This run uses the ASAP7 PDK with modified .lib files. The gates' delay, capacitance and power values were changed, so the results differ from those of the original ASAP7. The other PDK files (.lef, .gds, wire RC) are unchanged.

$ cat src/rtl/cam_ctrl_if.sv
// Bundle of requester, response, CAM-drive and status signals for cam_ctrl.
interface cam_ctrl_if;
   localparam int unsigned KEY_W  = 4;
   localparam int unsigned ADDR_W = 3;
   localparam int unsigned CNT_W  = 8;

   logic              req0_valid;
   logic              req0_op;
   logic [KEY_W-1:0]  req0_key;
   logic [KEY_W-1:0]  req0_new;
   logic              req0_ack;
   logic              req1_valid;
   logic              req1_op;
   logic [KEY_W-1:0]  req1_key;
   logic [KEY_W-1:0]  req1_new;
   logic              req1_ack;
   logic              init_req;
   logic              rsp_valid;
   logic              rsp_id;
   logic              rsp_hit;
   logic [ADDR_W-1:0] rsp_min;
   logic [ADDR_W-1:0] rsp_max;
   logic [KEY_W-1:0]  cam_D_lookup;
   logic [KEY_W-1:0]  cam_newD;
   logic              cam_setD;
   logic              cam_init;
   logic              cam_valid;
   logic [ADDR_W-1:0] cam_minAddr;
   logic [ADDR_W-1:0] cam_maxAddr;
   logic              busy;
   logic [CNT_W-1:0]  hit_cnt;

   // Environment side: requesters plus the CAM array itself.
   modport master (
      output req0_valid, req0_op, req0_key, req0_new,
      output req1_valid, req1_op, req1_key, req1_new,
      output init_req, cam_valid, cam_minAddr, cam_maxAddr,
      input  req0_ack, req1_ack, rsp_valid, rsp_id, rsp_hit, rsp_min, rsp_max,
      input  cam_D_lookup, cam_newD, cam_setD, cam_init, busy, hit_cnt
   );

   // Controller side.
   modport slave (
      input  req0_valid, req0_op, req0_key, req0_new,
      input  req1_valid, req1_op, req1_key, req1_new,
      input  init_req, cam_valid, cam_minAddr, cam_maxAddr,
      output req0_ack, req1_ack, rsp_valid, rsp_id, rsp_hit, rsp_min, rsp_max,
      output cam_D_lookup, cam_newD, cam_setD, cam_init, busy, hit_cnt
   );
endinterface

$ cat src/rtl/cam_ctrl.sv
// Two-requester CAM command controller: round-robin grant, lookup,
// optional replace write, single response, and CAM re-initialisation.
module cam_ctrl (
   input logic       clk,
   input logic       reset,
   cam_ctrl_if.slave bus
);
   localparam int unsigned KEY_W  = 4;
   localparam int unsigned ADDR_W = 3;
   localparam int unsigned CNT_W  = 8;

   typedef enum logic [2:0] {IDLE, LOOK, WRITE, RESP, INIT} state_t;

   state_t            state;
   logic              last_grant;
   logic              rst_hold;
   logic              cap_id;
   logic              cap_op;
   logic              cap_hit;
   logic [KEY_W-1:0]  cap_key;
   logic [KEY_W-1:0]  cap_new;
   logic [ADDR_W-1:0] cap_min;
   logic [ADDR_W-1:0] cap_max;
   logic [CNT_W-1:0]  hit_cnt;
   logic              rsp_valid;
   logic              rsp_id;
   logic              rsp_hit;
   logic [ADDR_W-1:0] rsp_min;
   logic [ADDR_W-1:0] rsp_max;
   logic [KEY_W-1:0]  cam_d_lookup;
   logic [KEY_W-1:0]  cam_new_d;
   logic              cam_set_d;
   logic              cam_init;
   logic              busy;
   logic              can_grant;
   logic              grant0;
   logic              grant1;

   // Grant decode; acks are same-cycle strobes and are mutually exclusive.
   always_comb begin
      can_grant = (state == IDLE) && !reset && !rst_hold && !bus.init_req;
      grant0    = can_grant && bus.req0_valid && (!bus.req1_valid || last_grant);
      grant1    = can_grant && bus.req1_valid && (!bus.req0_valid || !last_grant);
   end

   // Controller FSM with registered outputs.
   always_ff @(posedge clk) begin
      if (reset) begin
         state        <= IDLE;
         last_grant   <= 1'b1;
         rst_hold     <= 1'b1;
         cap_id       <= 1'b0;
         cap_op       <= 1'b0;
         cap_hit      <= 1'b0;
         cap_key      <= '0;
         cap_new      <= '0;
         cap_min      <= '0;
         cap_max      <= '0;
         hit_cnt      <= '0;
         rsp_valid    <= 1'b0;
         rsp_id       <= 1'b0;
         rsp_hit      <= 1'b0;
         rsp_min      <= '0;
         rsp_max      <= '0;
         cam_d_lookup <= '0;
         cam_new_d    <= '0;
         cam_set_d    <= 1'b0;
         cam_init     <= 1'b0;
         busy         <= 1'b0;
      end else begin
         rst_hold  <= 1'b0;
         rsp_valid <= 1'b0;
         cam_set_d <= 1'b0;
         cam_init  <= 1'b0;
         unique case (state)
            IDLE: begin
               if (!rst_hold && bus.init_req) begin
                  state    <= INIT;
                  cam_init <= 1'b1;
                  busy     <= 1'b1;
               end else if (grant0 || grant1) begin
                  state        <= LOOK;
                  busy         <= 1'b1;
                  last_grant   <= grant1;
                  cap_id       <= grant1;
                  cap_op       <= grant1 ? bus.req1_op  : bus.req0_op;
                  cap_key      <= grant1 ? bus.req1_key : bus.req0_key;
                  cap_new      <= grant1 ? bus.req1_new : bus.req0_new;
                  cam_d_lookup <= grant1 ? bus.req1_key : bus.req0_key;
                  cam_new_d    <= '0;
               end
            end
            LOOK: begin
               // Match results are captured before any write disturbs them.
               cap_hit <= bus.cam_valid;
               cap_min <= bus.cam_valid ? bus.cam_minAddr : '0;
               cap_max <= bus.cam_valid ? bus.cam_maxAddr : '0;
               if (cap_op && bus.cam_valid) begin
                  state        <= WRITE;
                  cam_set_d    <= 1'b1;
                  cam_d_lookup <= cap_key;
                  cam_new_d    <= cap_new;
               end else begin
                  state        <= RESP;
                  rsp_valid    <= 1'b1;
                  rsp_id       <= cap_id;
                  rsp_hit      <= bus.cam_valid;
                  rsp_min      <= bus.cam_valid ? bus.cam_minAddr : '0;
                  rsp_max      <= bus.cam_valid ? bus.cam_maxAddr : '0;
                  cam_d_lookup <= '0;
                  cam_new_d    <= '0;
               end
            end
            WRITE: begin
               state        <= RESP;
               rsp_valid    <= 1'b1;
               rsp_id       <= cap_id;
               rsp_hit      <= cap_hit;
               rsp_min      <= cap_min;
               rsp_max      <= cap_max;
               cam_d_lookup <= '0;
               cam_new_d    <= '0;
            end
            RESP: begin
               state <= IDLE;
               busy  <= 1'b0;
               if (rsp_hit && (hit_cnt != '1)) hit_cnt <= hit_cnt + CNT_W'(1);
            end
            INIT: begin
               state <= IDLE;
               busy  <= 1'b0;
            end
            default: begin
               state <= IDLE;
               busy  <= 1'b0;
            end
         endcase
      end
   end

   assign bus.req0_ack     = grant0;
   assign bus.req1_ack     = grant1;
   assign bus.rsp_valid    = rsp_valid;
   assign bus.rsp_id       = rsp_id;
   assign bus.rsp_hit      = rsp_hit;
   assign bus.rsp_min      = rsp_min;
   assign bus.rsp_max      = rsp_max;
   assign bus.cam_D_lookup = cam_d_lookup;
   assign bus.cam_newD     = cam_new_d;
   assign bus.cam_setD     = cam_set_d;
   assign bus.cam_init     = cam_init;
   assign bus.busy         = busy;
   assign bus.hit_cnt      = hit_cnt;
endmodule

$ cat src/flat_wrapper.sv
// flat-port wrapper written by rule: the top's interface ports become plain ports
module cam_ctrl_flat 
  (clk, reset, bus_req0_valid, bus_req0_op, bus_req0_key, bus_req0_new, bus_req1_valid, bus_req1_op, bus_req1_key, bus_req1_new, bus_init_req, bus_cam_valid, bus_cam_minAddr, bus_cam_maxAddr, bus_req0_ack, bus_req1_ack, bus_rsp_valid, bus_rsp_id, bus_rsp_hit, bus_rsp_min, bus_rsp_max, bus_cam_D_lookup, bus_cam_newD, bus_cam_setD, bus_cam_init, bus_busy, bus_hit_cnt);
  cam_ctrl_if bus_i ();
  input logic clk;
  input logic reset;
  input wire logic [$bits(bus_i.req0_valid)-1:0] bus_req0_valid;
  input wire logic [$bits(bus_i.req0_op)-1:0] bus_req0_op;
  input wire logic [$bits(bus_i.req0_key)-1:0] bus_req0_key;
  input wire logic [$bits(bus_i.req0_new)-1:0] bus_req0_new;
  input wire logic [$bits(bus_i.req1_valid)-1:0] bus_req1_valid;
  input wire logic [$bits(bus_i.req1_op)-1:0] bus_req1_op;
  input wire logic [$bits(bus_i.req1_key)-1:0] bus_req1_key;
  input wire logic [$bits(bus_i.req1_new)-1:0] bus_req1_new;
  input wire logic [$bits(bus_i.init_req)-1:0] bus_init_req;
  input wire logic [$bits(bus_i.cam_valid)-1:0] bus_cam_valid;
  input wire logic [$bits(bus_i.cam_minAddr)-1:0] bus_cam_minAddr;
  input wire logic [$bits(bus_i.cam_maxAddr)-1:0] bus_cam_maxAddr;
  output wire logic [$bits(bus_i.req0_ack)-1:0] bus_req0_ack;
  output wire logic [$bits(bus_i.req1_ack)-1:0] bus_req1_ack;
  output wire logic [$bits(bus_i.rsp_valid)-1:0] bus_rsp_valid;
  output wire logic [$bits(bus_i.rsp_id)-1:0] bus_rsp_id;
  output wire logic [$bits(bus_i.rsp_hit)-1:0] bus_rsp_hit;
  output wire logic [$bits(bus_i.rsp_min)-1:0] bus_rsp_min;
  output wire logic [$bits(bus_i.rsp_max)-1:0] bus_rsp_max;
  output wire logic [$bits(bus_i.cam_D_lookup)-1:0] bus_cam_D_lookup;
  output wire logic [$bits(bus_i.cam_newD)-1:0] bus_cam_newD;
  output wire logic [$bits(bus_i.cam_setD)-1:0] bus_cam_setD;
  output wire logic [$bits(bus_i.cam_init)-1:0] bus_cam_init;
  output wire logic [$bits(bus_i.busy)-1:0] bus_busy;
  output wire logic [$bits(bus_i.hit_cnt)-1:0] bus_hit_cnt;
  assign bus_i.req0_valid = bus_req0_valid;
  assign bus_i.req0_op = bus_req0_op;
  assign bus_i.req0_key = bus_req0_key;
  assign bus_i.req0_new = bus_req0_new;
  assign bus_i.req1_valid = bus_req1_valid;
  assign bus_i.req1_op = bus_req1_op;
  assign bus_i.req1_key = bus_req1_key;
  assign bus_i.req1_new = bus_req1_new;
  assign bus_i.init_req = bus_init_req;
  assign bus_i.cam_valid = bus_cam_valid;
  assign bus_i.cam_minAddr = bus_cam_minAddr;
  assign bus_i.cam_maxAddr = bus_cam_maxAddr;
  assign bus_req0_ack = bus_i.req0_ack;
  assign bus_req1_ack = bus_i.req1_ack;
  assign bus_rsp_valid = bus_i.rsp_valid;
  assign bus_rsp_id = bus_i.rsp_id;
  assign bus_rsp_hit = bus_i.rsp_hit;
  assign bus_rsp_min = bus_i.rsp_min;
  assign bus_rsp_max = bus_i.rsp_max;
  assign bus_cam_D_lookup = bus_i.cam_D_lookup;
  assign bus_cam_newD = bus_i.cam_newD;
  assign bus_cam_setD = bus_i.cam_setD;
  assign bus_cam_init = bus_i.cam_init;
  assign bus_busy = bus_i.busy;
  assign bus_hit_cnt = bus_i.hit_cnt;
  cam_ctrl u_core (.clk(clk), .reset(reset), .bus(bus_i));
endmodule
$ cat config.mk
export PLATFORM = asap7
export DESIGN_NAME = cam_ctrl_flat
export DESIGN_NICKNAME = d
export VERILOG_FILES = /design/src/rtl/cam_ctrl_if.sv /design/src/rtl/cam_ctrl.sv /design/src/flat_wrapper.sv
export SDC_FILE = /design/constraint.sdc
export NUM_CORES = 1
export LEC_CHECK = 0
export BUFFER_PORTS_ARGS = -buffer_cell BUFx2_ASAP7_75t_R
export CAP_MARGIN = 40
export CORE_ASPECT_RATIO = 0.5
export CORE_UTILIZATION = 45
export CORNER = WC
export CTS_CLUSTER_SIZE = 8
export DETAILED_ROUTE_END_ITERATION = 10
export PLACE_DENSITY_LB_ADDON = 0.12
export SKIP_LAST_GASP = 1
export SLEW_MARGIN = 25
export SYNTH_ARGS = -nofsm -noshare
export SYNTH_HDL_FRONTEND = slang
export SYNTH_SLANG_ARGS = --single-unit
export WC_NLDM_LIB_FILES = /design/modified/asap7sc7p5t_AO_RVT_SS_nldm_211120.lib /design/modified/asap7sc7p5t_INVBUF_RVT_SS_nldm_220122.lib /design/modified/asap7sc7p5t_OA_RVT_SS_nldm_211120.lib /design/modified/asap7sc7p5t_SIMPLE_RVT_SS_nldm_211120.lib /design/modified/asap7sc7p5t_SEQ_RVT_SS_nldm_220123.lib
$ cat constraint.sdc
# times in ps, capacitances in fF
create_clock -name clk -period 1450 [get_ports clk]
set_input_delay 145 -clock clk [delete_from_list [all_inputs] [get_ports clk]]
set_output_delay 145 -clock clk [all_outputs]
set_load 0.5 [all_outputs]
$ cat asap7_excerpts/config.mk
# Excerpt of asap7/config.mk
# The design's config.mk overrides what is set with ?=.
export DONT_USE_CELLS          = *x1p*_ASAP7* *xp*_ASAP7*
export DONT_USE_CELLS          += SDF* ICG*
export PLACE_DENSITY ?= 0.60
export MIN_ROUTING_LAYER       ?= M2
export MIN_CLK_ROUTING_LAYER   ?= M4
export MAX_ROUTING_LAYER       ?= M7
$ cat asap7_excerpts/tech.lef
# Excerpt of asap7/lef/asap7_tech_1x_201209.lef
LAYER M2
  TYPE ROUTING ;
  DIRECTION HORIZONTAL ;
  WIDTH 0.018 ;
  PITCH 0.045 0.036 ;
END M2
LAYER M3
  TYPE ROUTING ;
  DIRECTION VERTICAL ;
  PITCH 0.036 ;
  WIDTH 0.018 ;
END M3
LAYER M4
  TYPE ROUTING ;
  DIRECTION HORIZONTAL ;
  PITCH 0.048 ;
  WIDTH 0.024 ;
END M4
LAYER M5
  TYPE ROUTING ;
  DIRECTION VERTICAL ;
  PITCH 0.048 ;
  WIDTH 0.024 ;
END M5
LAYER M6
  TYPE ROUTING ;
  DIRECTION HORIZONTAL ;
  PITCH 0.064 ;
  WIDTH 0.032 ;
END M6
LAYER M7
  TYPE ROUTING ;
  DIRECTION VERTICAL ;
  PITCH 0.064 ;
  WIDTH 0.032 ;
  TYPE ROUTING ;
  DIRECTION VERTICAL ;
END M7
# Excerpt of asap7/lef/asap7sc7p5t_28_R_1x_220121a.lef
SITE asap7sc7p5t
  CLASS CORE ;
  SIZE 0.054 BY 0.270 ;
END asap7sc7p5t
$ cat asap7_excerpts/setRC.tcl
# Excerpt of asap7/setRC.tcl
# kohm/um and fF/um, for estimates until the routed wires are extracted.
set_layer_rc -layer M2 -resistance 4.62311E-02 -capacitance 1.84542E-01
set_layer_rc -layer M3 -resistance 3.63251E-02 -capacitance 1.53955E-01
set_layer_rc -layer M4 -resistance 2.03083E-02 -capacitance 1.89434E-01
set_layer_rc -layer M5 -resistance 1.93005E-02 -capacitance 1.71593E-01
set_layer_rc -layer M6 -resistance 1.18619E-02 -capacitance 1.76146E-01
set_layer_rc -layer M7 -resistance 1.25311E-02 -capacitance 1.47030E-01
set_wire_rc -signal -resistance 3.23151E-02 -capacitance 1.73323E-01
set_wire_rc -clock -resistance 5.13971E-02 -capacitance 1.44549E-01
$ cat asap7_excerpts/modified/cells.lib
/* modified .lib: these are not the original PDK's values */
/* Excerpt of the modified library that the flow read. Cells: for some kinds of gate, the type with
   the most total area after synthesis (run 1). It also covers part of the worst setup path after
   synthesis (run 1). Delay tables are given for some arcs of that path, cut to the rows and columns
   near its slews and loads. Where several tables fit an arc's edges, the slowest sets its delay;
   tables that set no delay on this path are left out. Further tables are examples, with their first
   few index points only. All files have the units and conditions of the first. Other cells,
   attributes and tables are omitted. */
/* /design/modified/asap7sc7p5t_AO_RVT_SS_nldm_211120.lib (modified) */
library (asap7sc7p5t_AO_RVT_SS_nldm_211120) {
  delay_model : table_lookup;
  capacitive_load_unit (1,ff);
  leakage_power_unit : "1pW";
  time_unit : "1ps";
  voltage_unit : "1V";
  input_threshold_pct_fall : 50;
  input_threshold_pct_rise : 50;
  nom_voltage : 0.63;
  output_threshold_pct_fall : 50;
  output_threshold_pct_rise : 50;
  slew_lower_threshold_pct_fall : 10;
  slew_lower_threshold_pct_rise : 10;
  slew_upper_threshold_pct_fall : 90;
  slew_upper_threshold_pct_rise : 90;
  lu_table_template (delay_template_7x7_x1) {
    variable_1 : input_net_transition;
    variable_2 : total_output_net_capacitance;
  }
  cell (AOI211x1_ASAP7_75t_R) {
    area : 0.17496;
    leakage_power () {
      value : 913.675;
    }
    pin (Y) {
      direction : output;
      function : "(!A1 * !B * !C) + (!A2 * !B * !C)";
      timing () {
        related_pin : "A1";
        timing_sense : negative_unate;
        timing_type : combinational;
        cell_rise (delay_template_7x7_x1) {
          index_1 ("5, 10");
          index_2 ("0.72, 1.44");
          values ( \
            "21.0148, 28.3521", \
            "22.5041, 29.8473" \
          );
        }
      }
    }
    pin (A1) {
      direction : input;
      capacitance : 0.958521;
    }
    pin (A2) {
      direction : input;
      capacitance : 1.06201;
    }
    pin (B) {
      direction : input;
      capacitance : 1.03335;
    }
    pin (C) {
      direction : input;
      capacitance : 1.13956;
    }
  }
}
/* /design/modified/asap7sc7p5t_INVBUF_RVT_SS_nldm_220122.lib (modified) */
library (asap7sc7p5t_INVBUF_RVT_SS_nldm_211120) {
  lu_table_template (delay_template_7x7_x1) {
    variable_1 : input_net_transition;
    variable_2 : total_output_net_capacitance;
  }
  power_lut_template (power_template_7x7_x1) {
    variable_1 : input_transition_time;
    variable_2 : total_output_net_capacitance;
  }
  cell (BUFx2_ASAP7_75t_R) {
    area : 0.0729;
    leakage_power () {
      value : 886.373;
    }
    pin (Y) {
      direction : output;
      function : "A";
    }
    pin (A) {
      direction : input;
      capacitance : 0.572345;
    }
  }
  cell (BUFx3_ASAP7_75t_R) {
    area : 0.08748;
    pin (Y) {
      direction : output;
      function : "A";
      timing () {
        related_pin : "A";
        timing_sense : positive_unate;
        timing_type : combinational;
        cell_fall (delay_template_7x7_x1) {
          index_1 ("40, 80, 160");
          index_2 ("5.76, 11.52");
          values ( \
            "58.5199, 71.2156", \
            "72.7005, 85.6798", \
            "91.4594, 104.782" \
          );
        }
      }
    }
    pin (A) {
      direction : input;
      capacitance : 0.664109;
    }
  }
  cell (INVx1_ASAP7_75t_R) {
    area : 0.04374;
    leakage_power () {
      value : 466.724;
    }
    pin (Y) {
      direction : output;
      function : "!A";
      timing () {
        related_pin : "A";
        timing_sense : negative_unate;
        timing_type : combinational;
        cell_rise (delay_template_7x7_x1) {
          index_1 ("5, 10");
          index_2 ("0.72, 1.44");
          values ( \
            "17.09, 25.1521", \
            "20.1335, 28.2512" \
          );
        }
      }
      internal_power () {
        related_pin : "A";
        rise_power (power_template_7x7_x1) {
          index_1 ("5, 10, 20");
          index_2 ("0.72, 1.44, 2.88");
          values ( \
            "0.093002, 0.0944377, 0.0954584", \
            "0.0903435, 0.0923899, 0.093593", \
            "0.0872972, 0.088712, 0.0902197" \
          );
        }
      }
    }
    pin (A) {
      direction : input;
      capacitance : 0.648218;
    }
  }
}
/* /design/modified/asap7sc7p5t_OA_RVT_SS_nldm_211120.lib (modified) */
library (asap7sc7p5t_OA_RVT_SS_nldm_211120) {
  lu_table_template (delay_template_7x7_x1) {
    variable_1 : input_net_transition;
    variable_2 : total_output_net_capacitance;
  }
  power_lut_template (power_template_7x7_x1) {
    variable_1 : input_transition_time;
    variable_2 : total_output_net_capacitance;
  }
  cell (OA211x2_ASAP7_75t_R) {
    area : 0.11664;
    pin (Y) {
      direction : output;
      function : "(A1 * B * C) + (A2 * B * C)";
      timing () {
        related_pin : "C";
        timing_sense : positive_unate;
        timing_type : combinational;
        when : "(A1 * !A2 * B)";
        cell_rise (delay_template_7x7_x1) {
          index_1 ("20, 40, 80");
          index_2 ("1.44, 2.88");
          values ( \
            "51.5258, 59.3479", \
            "56.2327, 63.9786", \
            "64.2838, 72.2056" \
          );
        }
      }
    }
    pin (A1) {
      direction : input;
      capacitance : 0.63805;
    }
    pin (A2) {
      direction : input;
      capacitance : 0.678778;
    }
    pin (B) {
      direction : input;
      capacitance : 0.514568;
    }
    pin (C) {
      direction : input;
      capacitance : 0.52897;
    }
  }
  cell (OA21x2_ASAP7_75t_R) {
    area : 0.10206;
    leakage_power () {
      value : 1297.75;
    }
    pin (Y) {
      direction : output;
      function : "(A1 * B) + (A2 * B)";
      internal_power () {
        related_pin : "B";
        when : "(!A1 * A2)";
        rise_power (power_template_7x7_x1) {
          index_1 ("5, 10");
          index_2 ("1.44, 2.88, 5.76");
          values ( \
            "0.128018, 0.133642, 0.138882", \
            "0.126227, 0.131653, 0.136982" \
          );
        }
      }
    }
    pin (A1) {
      direction : input;
      capacitance : 0.723337;
    }
    pin (A2) {
      direction : input;
      capacitance : 0.765523;
    }
    pin (B) {
      direction : input;
      capacitance : 0.749567;
    }
  }
}
/* /design/modified/asap7sc7p5t_SIMPLE_RVT_SS_nldm_211120.lib (modified) */
library (asap7sc7p5t_SIMPLE_RVT_SS_nldm_211120) {
  lu_table_template (delay_template_7x7_x1) {
    variable_1 : input_net_transition;
    variable_2 : total_output_net_capacitance;
  }
  cell (AND2x2_ASAP7_75t_R) {
    area : 0.08748;
    leakage_power () {
      value : 1038.89;
    }
    pin (Y) {
      direction : output;
      function : "(A * B)";
      timing () {
        related_pin : "A";
        timing_sense : positive_unate;
        timing_type : combinational;
        cell_rise (delay_template_7x7_x1) {
          index_1 ("5, 10, 20");
          index_2 ("1.44, 2.88, 5.76");
          values ( \
            "34.2812, 41.155, 53.2618", \
            "36.0088, 42.8791, 54.9944", \
            "39.1823, 46.0313, 58.1428" \
          );
        }
      }
    }
    pin (A) {
      direction : input;
      capacitance : 0.501196;
    }
    pin (B) {
      direction : input;
      capacitance : 0.549235;
    }
  }
  cell (NAND2x1_ASAP7_75t_R) {
    area : 0.08748;
    leakage_power () {
      value : 509.95;
    }
    pin (Y) {
      direction : output;
      function : "(!A) + (!B)";
      timing () {
        related_pin : "B";
        timing_sense : negative_unate;
        timing_type : combinational;
        cell_rise (delay_template_7x7_x1) {
          index_1 ("10, 20, 40");
          index_2 ("0.72, 1.44, 2.88");
          values ( \
            "16.3345, 22.1286, 33.1846", \
            "20.5312, 26.114, 37.2843", \
            "27.0334, 34.3836, 45.8903" \
          );
        }
      }
    }
    pin (A) {
      direction : input;
      capacitance : 1.30411;
    }
    pin (B) {
      direction : input;
      capacitance : 1.30347;
    }
  }
  cell (NOR2x1_ASAP7_75t_R) {
    area : 0.08748;
    leakage_power () {
      value : 892.67;
    }
    pin (Y) {
      direction : output;
      function : "(!A * !B)";
    }
    pin (A) {
      direction : input;
      capacitance : 0.893195;
    }
    pin (B) {
      direction : input;
      capacitance : 0.907871;
    }
  }
  cell (NOR2x2_ASAP7_75t_R) {
    area : 0.1458;
    pin (Y) {
      direction : output;
      function : "(!A * !B)";
      timing () {
        related_pin : "A";
        timing_sense : negative_unate;
        timing_type : combinational;
        cell_fall (delay_template_7x7_x1) {
          index_1 ("10, 20, 40");
          index_2 ("1.44, 2.88");
          values ( \
            "25.4894, 32.3918", \
            "32.4247, 39.3188", \
            "43.9145, 52.7658" \
          );
        }
      }
    }
    pin (A) {
      direction : input;
      capacitance : 1.71962;
    }
    pin (B) {
      direction : input;
      capacitance : 1.83086;
    }
  }
  cell (OR4x1_ASAP7_75t_R) {
    area : 0.10206;
    leakage_power () {
      value : 795.372;
    }
    pin (Y) {
      direction : output;
      function : "(A) + (B) + (C) + (D)";
    }
    pin (A) {
      direction : input;
      capacitance : 0.642626;
    }
    pin (B) {
      direction : input;
      capacitance : 0.591461;
    }
    pin (C) {
      direction : input;
      capacitance : 0.586789;
    }
    pin (D) {
      direction : input;
      capacitance : 0.608937;
    }
  }
  cell (OR5x1_ASAP7_75t_R) {
    area : 0.11664;
    pin (Y) {
      direction : output;
      function : "(A) + (B) + (C) + (D) + (E)";
      timing () {
        related_pin : "E";
        timing_sense : positive_unate;
        timing_type : combinational;
        cell_fall (delay_template_7x7_x1) {
          index_1 ("20, 40, 80, 160");
          index_2 ("0.72, 1.44");
          values ( \
            "135.633, 148.662", \
            "141.306, 154.329", \
            "150.83, 163.803", \
            "162.145, 175.752" \
          );
        }
      }
    }
    pin (A) {
      direction : input;
      capacitance : 0.560347;
    }
    pin (B) {
      direction : input;
      capacitance : 0.504297;
    }
    pin (C) {
      direction : input;
      capacitance : 0.502505;
    }
    pin (D) {
      direction : input;
      capacitance : 0.50399;
    }
    pin (E) {
      direction : input;
      capacitance : 0.547137;
    }
  }
  cell (XOR2x2_ASAP7_75t_R) {
    area : 0.16038;
    leakage_power () {
      value : 1579.93;
    }
    pin (Y) {
      direction : output;
      function : "(A * !B) + (!A * B)";
      timing () {
        related_pin : "A";
        timing_sense : positive_unate;
        timing_type : combinational;
        when : "!B";
        cell_rise (delay_template_7x7_x1) {
          index_1 ("5, 10");
          index_2 ("1.44, 2.88");
          values ( \
            "57.9899, 68.7084", \
            "60.5469, 71.2425" \
          );
        }
      }
    }
    pin (A) {
      direction : input;
      capacitance : 1.00823;
    }
    pin (B) {
      direction : input;
      capacitance : 1.07238;
    }
  }
}
/* /design/modified/asap7sc7p5t_SEQ_RVT_SS_nldm_220123.lib (modified) */
library (asap7sc7p5t_SEQ_RVT_SS_nldm_220123) {
  lu_table_template (delay_template_7x7) {
    variable_1 : input_net_transition;
    variable_2 : total_output_net_capacitance;
  }
  power_lut_template (passive_power_template_7x1) {
    variable_1 : input_transition_time;
  }
  cell (DFFHQNx1_ASAP7_75t_R) {
    area : 0.2916;
    leakage_power () {
      value : 1794.5;
    }
    pin (QN) {
      direction : output;
      function : "IQN";
      timing () {
        related_pin : "CLK";
        timing_sense : non_unate;
        timing_type : rising_edge;
        cell_rise (delay_template_7x7) {
          index_1 ("5, 10, 20");
          index_2 ("0.72, 1.44, 2.88");
          values ( \
            "93.0062, 103.322, 120.213", \
            "95.4457, 105.754, 122.654", \
            "100.414, 110.716, 127.609" \
          );
        }
      }
    }
    pin (CLK) {
      direction : input;
      capacitance : 0.486835;
      internal_power () {
        when : "(!D * !QN)";
        fall_power (passive_power_template_7x1) {
          index_1 ("5, 10");
          values ( \
            "0.406172, 0.404279" \
          );
        }
      }
    }
    pin (D) {
      direction : input;
      capacitance : 0.571951;
    }
    ff (IQN,IQNN) {
      clocked_on : "CLK";
      next_state : "!D";
    }
  }
}
# results with the modified .lib
* After elaboration in Yosys (flattened, before gate mapping)
Index checks and enable logic that the tools add are counted.
Word-level totals: memories kept 0, ROM bits 0, logic and storage cells 97, latch bits 0, input port bits 30, output and inout bits 30, RAM bits 0, register bits after elaboration 50
Cells by class: $add $sub $neg 1, $lt $le $gt $ge 0, reduce and logical (&&, ||, !) cells 30, muxes and demuxes 33, bitwise logic cells 4, divide/modulo/power cells 0, shifts and indexed selects 0, multiply operators 0, eq/ne operators 8
Operators by type and width (number):
- 2-to-1 mux 4 bit | 8
- one-hot mux 4 bit (3 select lines) | 2
- 2-to-1 mux 3 bit | 6
- one-hot mux 3 bit (2 select lines) | 2
- logical AND 1 bit | 10
- 2-to-1 mux 1 bit | 10
- one-hot mux 3 bit (3 select lines) | 1
- adder 8 x 1 -> 8 bit (second input constant) | 1
- inequality test 8 bit (second input constant) | 1
- one-hot mux 1 bit (2 select lines) | 4
- equality test 3 x 2 -> 1 bit (second input constant) | 2
- logical NOT 1 bit | 6
- inequality test 2 bit (second input constant) | 3
- AND reduction 2 bit | 3
- AND reduction 3 bit | 2
- OR reduction 2 bit | 3
- NOT 1 bit | 4
- equality test 3 x 1 -> 1 bit (second input constant) | 1
- logical NOT 3 bit | 1
- logical OR 1 bit | 3
- inequality test 3 bit (second input constant) | 1
- nonzero test 3 bit | 1
- nonzero test 2 bit | 1

* Longest topological paths before layout
Gate-level depths: netlist (run 1).
depth in word-level cells 10, gate-level depth with buffers 8, gate-level depth less buffers 4

* Worst setup path before layout (run 1)
No wires, ideal clock.
path type in2reg, start point input port bus_req1_valid, end point register u_core.cap_key[2], data arrival time 588.3 ps, stages 8, slack 821.2 ps, data required time 1409.5 ps, setup time 40.5 ps, buffers on the path 4, cells stage by stage BUFx6f > NOR2x2 > OR5x1 > BUFx3 > BUFx6f > BUFx6f > NAND2x1 > OA211x2
Between the ends: word-level cells in the longest chain between the ends 5, elaborated cells between the ends (all ways) 8, classes of those cells mux: 1; reduce/logical: 7
Ends and longest elaborated chain:
- start, declared | RTL line flat_wrapper.sv:11 | input wire logic [$bits(bus_i.req1_valid)-1:0] bus_req1_valid;
- logical NOT 1 bit | RTL line cam_ctrl.sv:42 | grant0 = can_grant && bus.req0_valid && (!bus.req1_valid || last_grant);
- logical OR 1 bit | RTL line cam_ctrl.sv:42
- logical AND 1 bit | RTL line cam_ctrl.sv:42
- logical OR 1 bit | RTL line cam_ctrl.sv:81 | end else if (grant0 || grant1) begin
- AND reduction 3 bit (no line)
- end signal, assigned | RTL line cam_ctrl.sv:87 | cap_key <= grant1 ? bus.req1_key : bus.req0_key;
- end, declared | RTL line cam_ctrl.sv:20 | logic [KEY_W-1:0] cap_key;
Several ways; a longest one is shown, not always the timed one. A chain may end at the register's enable or synchronous reset.

* Worst setup path after layout (run 1)
start point register u_core.state[2], end point register u_core.cap_new[1]
Between the ends: word-level cells in the longest chain between the ends 8, elaborated cells between the ends (all ways) 11, classes of those cells mux: 1; reduce/logical: 10
Ends and longest elaborated chain:
- start, declared | RTL line cam_ctrl.sv:14 | state_t state;
- start signal, assigned | RTL line cam_ctrl.sv:49 | state <= IDLE;
- start signal, assigned | RTL line cam_ctrl.sv:78 | state <= INIT;
- start signal, assigned | RTL line cam_ctrl.sv:82 | state <= LOOK;
- logical NOT 3 bit * | RTL line cam_ctrl.sv:41, cam_ctrl.sv:75
- logical AND 1 bit (3 in series) | RTL line cam_ctrl.sv:41 | can_grant = (state == IDLE) && !reset && !rst_hold && !bus.init_req;
- logical AND 1 bit (on tied branches) (2 in series) | RTL line cam_ctrl.sv:42, cam_ctrl.sv:43
- logical OR 1 bit | RTL line cam_ctrl.sv:81
- AND reduction 3 bit (no line)
- end signal, assigned | RTL line cam_ctrl.sv:88 | cap_new <= grant1 ? bus.req1_new : bus.req0_new;
- end, declared | RTL line cam_ctrl.sv:21 | logic [KEY_W-1:0] cap_new;
Mark *: on every way between the ends. The rest lies on a longest branch, timed or not.

* Use of the excerpt's cells after synthesis (run 1)
Cells by type:
- DFFHQNx1 | number 50, area 14.580 um^2
- INVx1 | number 56, area 2.449 um^2
- OA21x2 | number 21, area 2.143 um^2
- OA211x2 | number 17, area 1.983 um^2
- OR4x1 | number 16, area 1.633 um^2
- NAND2x1 | number 18, area 1.575 um^2
- AOI211x1 | number 7, area 1.225 um^2
- BUFx2 | number 16, area 1.166 um^2
- AND2x2 | number 13, area 1.137 um^2
- NOR2x1 | number 11, area 0.962 um^2
- OR5x1 | number 6, area 0.700 um^2
- BUFx3 | number 4, area 0.350 um^2
- XOR2x2 | number 1, area 0.160 um^2
- NOR2x2 | number 1, area 0.146 um^2
- other types (16) | number 71, area 7.946 um^2
- total | number 308, area 38.156 um^2

* Worst setup path after synthesis (run 1), arc by arc
No wires, ideal clock.
Launch: path type in2reg, input arrival 145.0 ps
Arcs:
- BUFx6f | timing arc A->Y, transitions rise->rise, slew at the input 0.0 ps, fanout 6, load capacitance 6.43 fF, arc delay 29.4 ps, output arrival 174.4 ps
- NOR2x2 | timing arc A->Y, transitions rise->fall, slew at the input 27.2 ps, fanout 4, load capacitance 2.19 fF, arc delay 40.5 ps, output arrival 214.9 ps
- OR5x1 | timing arc E->Y, transitions fall->fall, slew at the input 40.9 ps, fanout 1, load capacitance 0.66 fF, arc delay 140.5 ps, output arrival 355.4 ps
- BUFx3 | timing arc A->Y, transitions fall->fall, slew at the input 47.6 ps, fanout 10, load capacitance 6.61 fF, arc delay 63.1 ps, output arrival 418.5 ps
- BUFx6f | timing arc A->Y, transitions fall->fall, slew at the input 37.9 ps, fanout 10, load capacitance 6.14 fF, arc delay 49.2 ps, output arrival 467.7 ps
- BUFx6f | timing arc A->Y, transitions fall->fall, slew at the input 23.1 ps, fanout 10, load capacitance 10.15 fF, arc delay 47.7 ps, output arrival 515.4 ps
- NAND2x1 | timing arc B->Y, transitions fall->rise, slew at the input 30.8 ps, fanout 1, load capacitance 0.53 fF, arc delay 22.3 ps, output arrival 537.7 ps
- OA211x2 | timing arc C->Y, transitions rise->rise, slew at the input 35.9 ps, fanout 1, load capacitance 0.57 fF, arc delay 50.6 ps, output arrival 588.3 ps
End of the path: data arrival time 588.3 ps, data required time 1409.5 ps, slack 821.2 ps

# results with the modified .lib
==> results of run 1 <==
## logic make-up (layout without fill, tap and decap cells)
| kind of cell | after synthesis | after routing |
|---|---|---|
| AO/OA/AOI/OAI | 82 | 82 |
| XOR/XNOR | 1 | 1 |
| buffers and inverters | 80 | 137 |
| flip-flops | 50 | 50 |
| AND/OR/NAND/NOR | 95 | 95 |
## placed cells by master, fill, tap and decap left out
cell type  instances
NOR2x2             1
AOI22x1            2
OA21x2            21
AO21x1             8
DFFHQNx1          49
NAND2x1           18
BUFx3              3
AND2x2            13
OR3x1              5
INVx4              2
AOI21x1           10
INVx2              1
OR5x1              6
AOI211x1           7
AO221x1            2
NAND3x1            1
BUFx4              5
AOI221x1           3
AND5x2             1
AND3x1             9
AO32x1             8
DFFHQNx2           1
OA211x2           17
OR4x1             16
AND4x1             4
OAI21x1            4
AND5x1             1
NOR2x1            11
OR2x2              9
INVx1             55
INVx3              2
XOR2x2             1
BUFx2             69
## through the flow
stage | cells | power [mW] | hold slack (ps) | setup WS (ps)
3_3_place_gp | 394 | 0.07108 | 117.1 | 574.0
3_5_place_dp | 403 | 0.07256 | 120.3 | 607.4
5_1_grt | 411 | 0.09223 | 46.30 | 594.9
6_report | 411 | 0.08902 | 51.95 | 612.8
2_1_floorplan | 308 | 0.06543 | 113.6 | 821.2
4_1_cts | 411 | 0.08935 | 50.04 | 619.9
## report_power, final
| group | internal [mW] | total, mW | switching (mW) |
|---|---|---|---|
| registers | 0.0360 | 0.0404 | 0.00433 |
| logic | 0.0149 | 0.0309 | 0.0158 |
| clock network | 0.00595 | 0.0177 | 0.0118 |
| total | 0.0568 | 0.0890 | 0.0319 |
## critical path, cell delays in order (launching register included)
cell	delay [ps]
DFFHQNx1	212
NAND3x1	63
OR5x1	189
BUFx2	77
BUFx2	92
OR4x1	129
OA211x2	73
## routing by layer
| metal | up-vias | track usage (%) | part of all wire (%) |
|---|---|---|---|
| M4 | 35 | 3.355 | 9.1 |
| M3 | 145 | 13.40 | 42 |
| M6 | 0 | 0 | 0 |
| M7 | - | 0 | 0 |
| M5 | 0 | 2.292 | 3.7 |
| M1 | 1168 | - | - |
| M2 | 1520 | 18.85 | 45 |
## registers in the layout, summed over array words and instances (netlist names), 4 cells and up
register	flops
u_core.bus.cam_D_lookup	4
u_core.bus.cam_newD	4
u_core.bus.hit_cnt	8
u_core.cap_key	4
u_core.cap_new	4
## final cells by class
type,instances,share of cell area (%)
clock buffer,5,1.169
clock inverter,3,0.5680
inverter,57,5.814
multi-input combinational,178,43.80
sequential,50,33.44
tap,46,3.074
timing repair buffer,72,12.13
## final timing paths
check                              from                    end  slack [ps]
hold reg to reg   u_core.bus.hit_cnt[7]  u_core.bus.hit_cnt[7]         119
setup / recovery        u_core.state[2]      u_core.cap_new[1]         613
hold / removal                    reset        u_core.rst_hold          52
setup reg to reg        u_core.state[2]      u_core.cap_new[1]         613
==> results.py, run 1 <==
metrics = {
    "run_status": {
        "status": "complete, no violations",
    },
    "synthesis": {
        "synthTopCellsByArea": "DFFHQNx1 (38%), INVx1 (6.4%), OA21x2 (5.6%), OA211x2 (5.2%), OR4x1 (4.3%)",
        "yosysMostFrequentCell": "INVx1",
        "post-synth-top-area-cell": "DFFHQNx1",
        "synth.distinct_cells": 30,
        "synth-compound-area-share_pct": 25.72,
        "async_flop_share_pct": 0,
        "synth_simple_gate_area_share_pct": 23.96,
        "synth_area_per_cell_sq_um": 0.1239,
        "synth_seq_area_share_pct": 38.21,
        "synth_comb_area_leader": "compound AO/OA/AOI/OAI gates",
        "synthTopCellsByCount": "INVx1 (56), DFFHQNx1 (50), OA21x2 (21)",
        "synthXorXnorAreaFrac_pct": 0.4203,
        "synthFlopType": "DFFHQNx1",
        "syn_area_sq_um": 38.16,
        "ys_ff_latch": 50,
        "synthesis.nets": 338,
        "yosys.area.top_type_share_pct": 38.21,
        "synthAdderAreaFrac_pct": 0,
        "netlist_instances": 308,
        "yosys_warnings": 1,
    },
    "detailed_routing": {
        "ant_nets": 0,
        "post_drt_via_cell_ratio": 6.978,
        "m3_length_um": 331,
        "wl_per_cell_um": 1.915,
        "dr.pass1.iters": 3,
        "first_iter_violations": 44,
        "wl_um": 787,
        "m4_length_um": 72,
        "m2_length_um": 353,
        "vias": 2868,
        "drc": 0,
    },
    "placed_design": {
        "port_buffers": 59,
        "gp_congestion": 0.4952,
        "dpl.hpwl_um": 604.2,
        "postPlaceCellArea_sq_um": 42.88,
    },
    "sta": {
        "fmax_ghz": 1.194,
        "min_period_over_period_pct": 57.74,
        "min_period_ps": 837.2,
        "report.final.slew_viol_count": 0,
        "slew_headroom_pct": 30.14,
        "hold_violations": 0,
        "rsz0062_at_grt": "no",
        "fin_worst_skew_ps": 7.535,
        "setup_violations": 0,
        "tns_ps": 0,
        "tightest_slew_ps": 223.5,
    },
    "min_path": {
        "hold_path.class": "input pin to register",
        "holdPathStages": 1,
    },
    "floorplanning": {
        "fp.dieArea_sq_um": 127.9,
        "io_pins": 60,
        "die_w_um": 15.02,
        "die_h_um": 8.511,
        "num_rows": 23,
        "start_util_pct": 47.41,
        "core_sq_um": 80.48,
    },
    "final_layout": {
        "multi_input_area_sq_um": 19.11,
        "final_util_pct": 54.22,
        "syn2layout_area_growth_pct": 14.37,
        "fin_nets": 394,
        "nFillCells": 460,
        "drive_gt1_share_pct": 40.00,
        "diodes": 0,
        "regArea_sq_um": 14.59,
        "final_area_sq_um": 43.64,
    },
    "clocking": {
        "clk_pin_slew_worst_paths_ps": 59,
        "clock-sinks": 50,
        "cts_setup_buffers": 0,
        "cts_tree": "built",
        "cts_resized": 0,
        "cts_made_buffers": 5,
        "clkLatencyLatePin_ps": 114,
        "root_buffer": "BUFx4",
        "h-tree-depth": 2,
        "hold_buffers": 0,
        "clockBufferDepth": 2,
    },
    "setup_path": {
        "r2r_cells": 6,
        "cp_data_required_time_ps": 1566,
        "arrival_ps": 954,
        "critPathMaxFanout": 19,
        "setup.worst_path.class": "register to register",
        "cp-start-kind": "register",
        "endpoint_kind": "register",
    },
    "power": {
        "leakage_nw": 307.5,
        "peakVddDrop_uv": 929.0,
        "p_per_area_nw_per_um2": 2040,
    },
    "job": {
        "maxCapViolations": 0,
    },
    "global_routing": {
        "grt_pass1_vias": 2634,
        "grt_util_all_layers_pct": 7.747,
        "grt_start_max_net_pins": 26,
        "gr-total-overflow": 0,
        "grt_first_pass_wirelength_mm": 1.249,
    },
}
Power figures use the tool's default switching activity.
==> run 2, diff against run 1 <==
==> constraint.sdc (replaced) <==
# times in ps, capacitances in fF
create_clock -name clk -period 780 [get_ports clk]
set_input_delay 78 -clock clk [delete_from_list [all_inputs] [get_ports clk]]
set_output_delay 78 -clock clk [all_outputs]
set_load 0.5 [all_outputs]
# results with the modified .lib
==> run 2 against run 1 <==
Power increased by 93%; core utilization increased by 0.65 points; non-clock buffer count increased by 3; sequential power increased by 81%; critical endpoint is now bus_req1_ack; register-to-register slack got worse by 540 ps; clock skew decreased by 0.63 ps; global-route usage increased by 0.062 points; critical path type is now register to primary output.
==> results.py, run 2 (synthesized netlist as in run 1, its figures left out) <==
metrics = {
    "run_status": {
        "status": "complete, no violations",
    },
    "final_layout": {
        "layout.cells.non_filler": 414,
        "drive_gt1_share_pct": 40.22,
        "layout_common_cells": "BUFx2 (70), INVx1 (55), DFFHQNx1 (50)",
        "diodes": 0,
        "final_util_pct": 54.87,
        "layout_commonest_cell": "BUFx2",
        "final_area_sq_um": 44.16,
        "syn2layout_area_growth_pct": 15.74,
        "largest_register_ffs": 8,
        "fin_nets": 397,
        "top_register": "u_core.bus.hit_cnt",
    },
    "placed_design": {
        "dp_cells": 406,
        "dpl.hpwl_um": 588.8,
        "postPlaceCellArea_sq_um": 43.17,
        "port_buffers": 59,
        "gp_congestion": 0.5241,
    },
    "clocking": {
        "clockBufferDepth": 2,
        "cts_made_buffers": 5,
        "cts_resized": 0,
        "cts_setup_buffers": 0,
        "root_buffer": "BUFx4",
        "clock-sinks": 50,
        "clkLatencyLatePin_ps": 113,
        "clk_pin_slew_worst_paths_ps": 56,
        "hold_buffers": 0,
        "h-tree-depth": 2,
        "cts_tree": "built",
    },
    "setup_path": {
        "r2r_start": "u_core.state[2]",
        "arrival_ps": 648,
        "r2r_cells": 5,
        "reg2reg_to": "u_core.bus.hit_cnt[6]",
        "cp_data_required_time_ps": 702,
        "setup.worst_path.class": "register to primary output",
        "rrSetupSlack_ps": 78,
        "cp-start-kind": "register",
        "critPathMaxFanout": 10,
        "startpoint": "u_core.state[2]",
        "endpoint_kind": "primary output",
    },
    "detailed_routing": {
        "ant_nets": 0,
        "wl_per_cell_um": 1.882,
        "dr.pass1.iters": 4,
        "post_drt_via_cell_ratio": 6.882,
        "vias": 2849,
        "first_iter_violations": 41,
        "wl_um": 779,
        "drc": 0,
    },
    "sta": {
        "min_period_over_period_pct": 93.12,
        "min_period_ps": 726.3,
        "rsz0062_at_grt": "no",
        "fin_worst_skew_ps": 6.907,
        "fmax_ghz": 1.377,
        "setup_violations": 0,
        "slew_headroom_pct": 44.01,
        "tightest_slew_ps": 179.2,
        "report.final.slew_viol_count": 0,
        "hold_violations": 0,
        "tns_ps": 0,
    },
    "floorplanning": {
        "die_h_um": 8.511,
        "fp.dieArea_sq_um": 127.9,
        "core_sq_um": 80.48,
        "io_pins": 60,
        "die_w_um": 15.02,
        "num_rows": 23,
        "start_util_pct": 47.41,
    },
    "global_routing": {
        "gr-total-overflow": 0,
        "grt_first_pass_wirelength_mm": 1.265,
        "grt_util_all_layers_pct": 7.808,
        "grt_pass1_vias": 2738,
        "grt_start_max_net_pins": 25,
    },
    "min_path": {
        "hp-start": "reset",
        "holdPathStages": 2,
        "hold_path.class": "input pin to register",
        "holdPathEnd": "u_core.bus.busy",
    },
    "job": {
        "maxCapViolations": 0,
    },
    "power": {
        "finalPower_mw": 0.1721,
        "peakVddDrop_uv": 1639,
        "p_per_area_nw_per_um2": 3897,
        "leakage_nw": 312.9,
    },
}
## run 2: cell types whose count changed in the layout (fill, tap and decap cells not counted), sizes merged
cell / previous run / this run
INV: 60 / 58
BUF: 77 / 82
## run 2: power by group
group          internal, mW  total [mW]  switching (mW)
sequential           0.0668      0.0731         0.00620
combinational        0.0281      0.0594          0.0311
clock                0.0187      0.0396          0.0209
## run 2: critical path, stage by stage (launching register included)
cell      delay [ps]
DFFHQNx1         137
BUFx2             86
AND3x1            59
AND4x1           120
AND2x2            83
BUFx2             48
## run 2: area by class of cell
type | instances | area, sq um
Fill cell | 461 | 36.32
Clock inverter | 1 | 0.07290
Inverter | 57 | 2.537
Multi-Input combinational cell | 178 | 19.11
Clock buffer | 7 | 0.9185
Sequential cell | 50 | 14.58
Timing Repair Buffer | 75 | 5.599
Tap cell | 46 | 1.341
## run 2: per-stage QoR
stage / hold WS, ps / setup WS, ps
global route: 11.58 / 31.57
detailed placement: 121.9 / 92.18
floorplan: 56.37 / 157.0
global placement: 117.0 / 89.99
finish: 15.16 / 53.68
CTS: 11.12 / 49.70
## run 2: worst max-delay path by stage
stage,end,slack (ps),depth (start not counted)
after global placement,u_core.bus.rsp_id,90,5
after CTS,bus_req1_ack,50,5
after floorplan,u_core.bus.hit_cnt[6],157,5
after global routing,bus_req1_ack,32,5
final,bus_req1_ack,54,5
after detailed placement,u_core.bus.hit_cnt[6],92,5
## run 2: layer usage
metal	GRT usage [%]	up-vias	wire, um
M7	0	-	0
M6	0	0	0
M5	2.292	0	32
M4	3.663	34	79
M3	13.87	165	322
M2	18.37	1476	345
M1	-	1174	-
==> run 3, diff against run 2 <==
--- a/config.mk
+++ b/config.mk
@@ -5,10 +5,11 @@
 export SDC_FILE = /design/constraint.sdc
 export NUM_CORES = 1
 export LEC_CHECK = 0
+export ABC_AREA = 1
 export BUFFER_PORTS_ARGS = -buffer_cell BUFx2_ASAP7_75t_R
 export CAP_MARGIN = 40
-export CORE_ASPECT_RATIO = 0.5
-export CORE_UTILIZATION = 45
+export CORE_ASPECT_RATIO = 1.2
+export CORE_UTILIZATION = 40
 export CORNER = WC
 export CTS_CLUSTER_SIZE = 8
 export DETAILED_ROUTE_END_ITERATION = 10
# results with the modified .lib
==> run 3 against run 2 <==
Via count down 11%; maximum frequency down 3.0%; sequential power down 3.6%; critical endpoint unchanged; highest routed layer unchanged.
==> results.py, run 3 <==
metrics = {
    "clocking": {
        "h-tree-depth": 2,
        "cts_setup_buffers": 0,
        "cts_tree": "built",
        "clk_pin_slew_worst_paths_ps": 87,
        "cts_resized": 0,
        "root_buffer": "BUFx2",
        "clockBufferDepth": 2,
        "cts_made_buffers": 5,
        "clock-sinks": 50,
        "clkLatencyLatePin_ps": 115,
    },
    "final_layout": {
        "layout_commonest_cell": "BUFx2",
        "layout_common_cells": "BUFx2 (79), INVx1 (54), DFFHQNx1 (50)",
        "syn2layout_area_growth_pct": 19.94,
        "fin_nets": 402,
        "top_register": "u_core.bus.hit_cnt",
        "largest_register_ffs": 8,
        "nFillCells": 526,
        "diodes": 0,
        "drive_gt1_share_pct": 34.14,
    },
    "power": {
        "p_comb_share_pct": 36.7,
        "pwr-share-seq_pct": 46.2,
        "p_int_mw": 0.09709,
        "p_per_area_nw_per_um2": 3490,
        "clockPowerShare_pct": 17.1,
        "switching_share_pct": 36.24,
        "finalPower_mw": 0.1527,
        "leakage_nw": 295.6,
        "power.switching_mw": 0.05535,
        "peakVddDrop_uv": 964.5,
    },
    "synthesis": {
        "ys_ff_latch": 50,
        "synthTopCellsByCount": "INVx1 (54), DFFHQNx1 (50), NAND2x1 (36)",
        "yosys.area.top_type_share_pct": 39.95,
        "synthXorXnorAreaFrac_pct": 0,
        "synth_simple_gate_area_share_pct": 21.25,
        "syn_area_sq_um": 36.49,
        "async_flop_share_pct": 0,
        "synth.distinct_cells": 26,
        "yosysMostFrequentCell": "INVx1",
        "synthFlopType": "DFFHQNx1",
        "synth_seq_area_share_pct": 39.95,
        "yosys_warnings": 1,
        "synth_area_per_cell_sq_um": 0.1212,
        "synth-compound-area-share_pct": 27.57,
        "synthesis.nets": 331,
        "synth_comb_area_leader": "compound AO/OA/AOI/OAI gates",
        "synthTopCellsByArea": "DFFHQNx1 (40%), NAND2x1 (8.6%), AO21x1 (7.7%), AOI21x1 (7.4%), AND3x1 (7.2%)",
        "post-synth-top-area-cell": "DFFHQNx1",
        "synthAdderAreaFrac_pct": 0,
        "netlist_instances": 301,
    },
    "detailed_routing": {
        "wl_um": 661,
        "ant_nets": 0,
        "m3_length_um": 316,
        "first_iter_violations": 76,
        "vias": 2541,
        "drc": 0,
        "wl_per_cell_um": 1.475,
        "dr.pass1.iters": 3,
        "m4_length_um": 56,
        "post_drt_via_cell_ratio": 5.672,
        "m2_length_um": 258,
    },
    "floorplanning": {
        "core_sq_um": 88.65,
        "die_h_um": 12.46,
        "start_util_pct": 41.17,
        "die_w_um": 10.72,
        "num_rows": 38,
        "io_pins": 60,
        "fp.dieArea_sq_um": 133.6,
    },
    "setup_path": {
        "critPathBufInv": 3,
        "critPathMaxFanout": 4,
        "cp-start-kind": "register",
        "slowest_stage": "DFFHQNx1",
        "arrival_ps": 670,
        "cp_top_family": "simple AND/OR/NAND/NOR gates",
        "crit_chain": "AND2x2 -> AND3x1 -> AND3x1 -> BUFx3 -> BUFx3 -> BUFx2",
        "setup.worst_path.class": "register to primary output",
        "endpoint_kind": "primary output",
        "cpPeakStageDelay_ps": 150,
        "cp_data_required_time_ps": 702,
    },
    "placed_design": {
        "dpl_worst_slack_ps": 153.1,
        "dpl.hpwl_um": 523.1,
        "port_buffers": 59,
        "gp_congestion": 0.5366,
    },
    "global_routing": {
        "grt_start_max_net_pins": 25,
        "grt_pass1_vias": 2527,
        "gr-total-overflow": 0,
        "grt_util_all_layers_pct": 6.549,
        "grt_use_m3_pct": 13.45,
        "grt_util_m2_pct": 13.27,
        "grt_first_pass_wirelength_mm": 1.117,
        "use_m4_pct": 2.594,
        "grt.busiest_layer": "M3",
    },
    "sta": {
        "hold_violations": 0,
        "fin_worst_skew_ps": 12.47,
        "hold_ws_ps": 12.80,
        "tns_ps": 0,
        "rsz0062_at_grt": "no",
        "fmax_ghz": 1.336,
        "setup_violations": 0,
        "slew_headroom_pct": 34.58,
        "tightest_slew_ps": 209.3,
        "min_period_ps": 748.4,
        "final.setup.worst_slack_ps": 31.56,
        "report.final.slew_viol_count": 0,
        "min_period_over_period_pct": 95.95,
    },
    "min_path": {
        "hold_path.class": "input pin to register",
    },
    "run_status": {
        "status": "complete, no violations",
    },
    "job": {
        "maxCapViolations": 0,
    },
}
==> run 3: tightest hold or removal path: stages <==
cell	delay [ps]
BUFx2	31
NAND2x1	20
AO21x1	33
AOI21x1	15
==> run 3: final cells by class <==
class | instances | area, sq um | share of cell area, %
multi-input combinational | 177 | 17.82 | 40.71
timing repair buffer | 78 | 5.832 | 13.32
inverter | 60 | 2.814 | 6.429
sequential | 50 | 14.58 | 33.31
tap | 76 | 2.216 | 5.063
clock buffer | 7 | 0.5103 | 1.166
==> run 3: timing repair <==
item,4_1_cts,5_1_grt
endpoints found under the setup margin,0,0
hold buffers,8,0
hold endpoints to repair,8,0
==> run 3: power by group through the flow <==
stage	registers (mW)	clock network, mW	logic [mW]
finish	0.0705	0.0262	0.0561
global placement	0.0728	0	0.0559
floorplan	0.0723	0	0.0454
detailed placement	0.0728	0	0.0561
global route	0.0711	0.0284	0.0597
CTS	0.0706	0.0268	0.0568
==> run 3: cell families (layout without fill, tap and decap cells) <==
| kind of cell | Yosys count | after routing |
|---|---|---|
| AOI/OAI and AO/OA | 92 | 92 |
| buffers and inverters | 74 | 145 |
| DFF | 50 | 50 |
| and+or+nand+nor | 85 | 85 |
==> run 3: final timing paths <==
path,slack [ps],start,to,cells after the start
max,32,u_core.state[2],bus_req1_ack,6
min reg2reg,104,u_core.cap_id,u_core.bus.rsp_id,1
max reg2reg,134,u_core.state[1],u_core.bus.rsp_hit,7
min,13,bus_req0_new[3],u_core.cap_new[3],4
==> run 3: per-layer routing <==
metal	vias up	part of all wire, %
M7	-	0
M6	0	0
M5	0	4.5
M4	32	8.5
M3	106	48
M2	1294	39
M1	1109	-
==> run 3: metrics by stage <==
stage / instances / cell area (sq um) / utilization, %
floorplan: 301 / 36.49 / -
global placement: 429 / 42.31 / 47.73
detailed placement: 433 / 42.68 / 48.14
CTS: 448 / 43.77 / 49.38
global route: 448 / 43.77 / 49.38
finish: 448 / 43.77 / 49.38
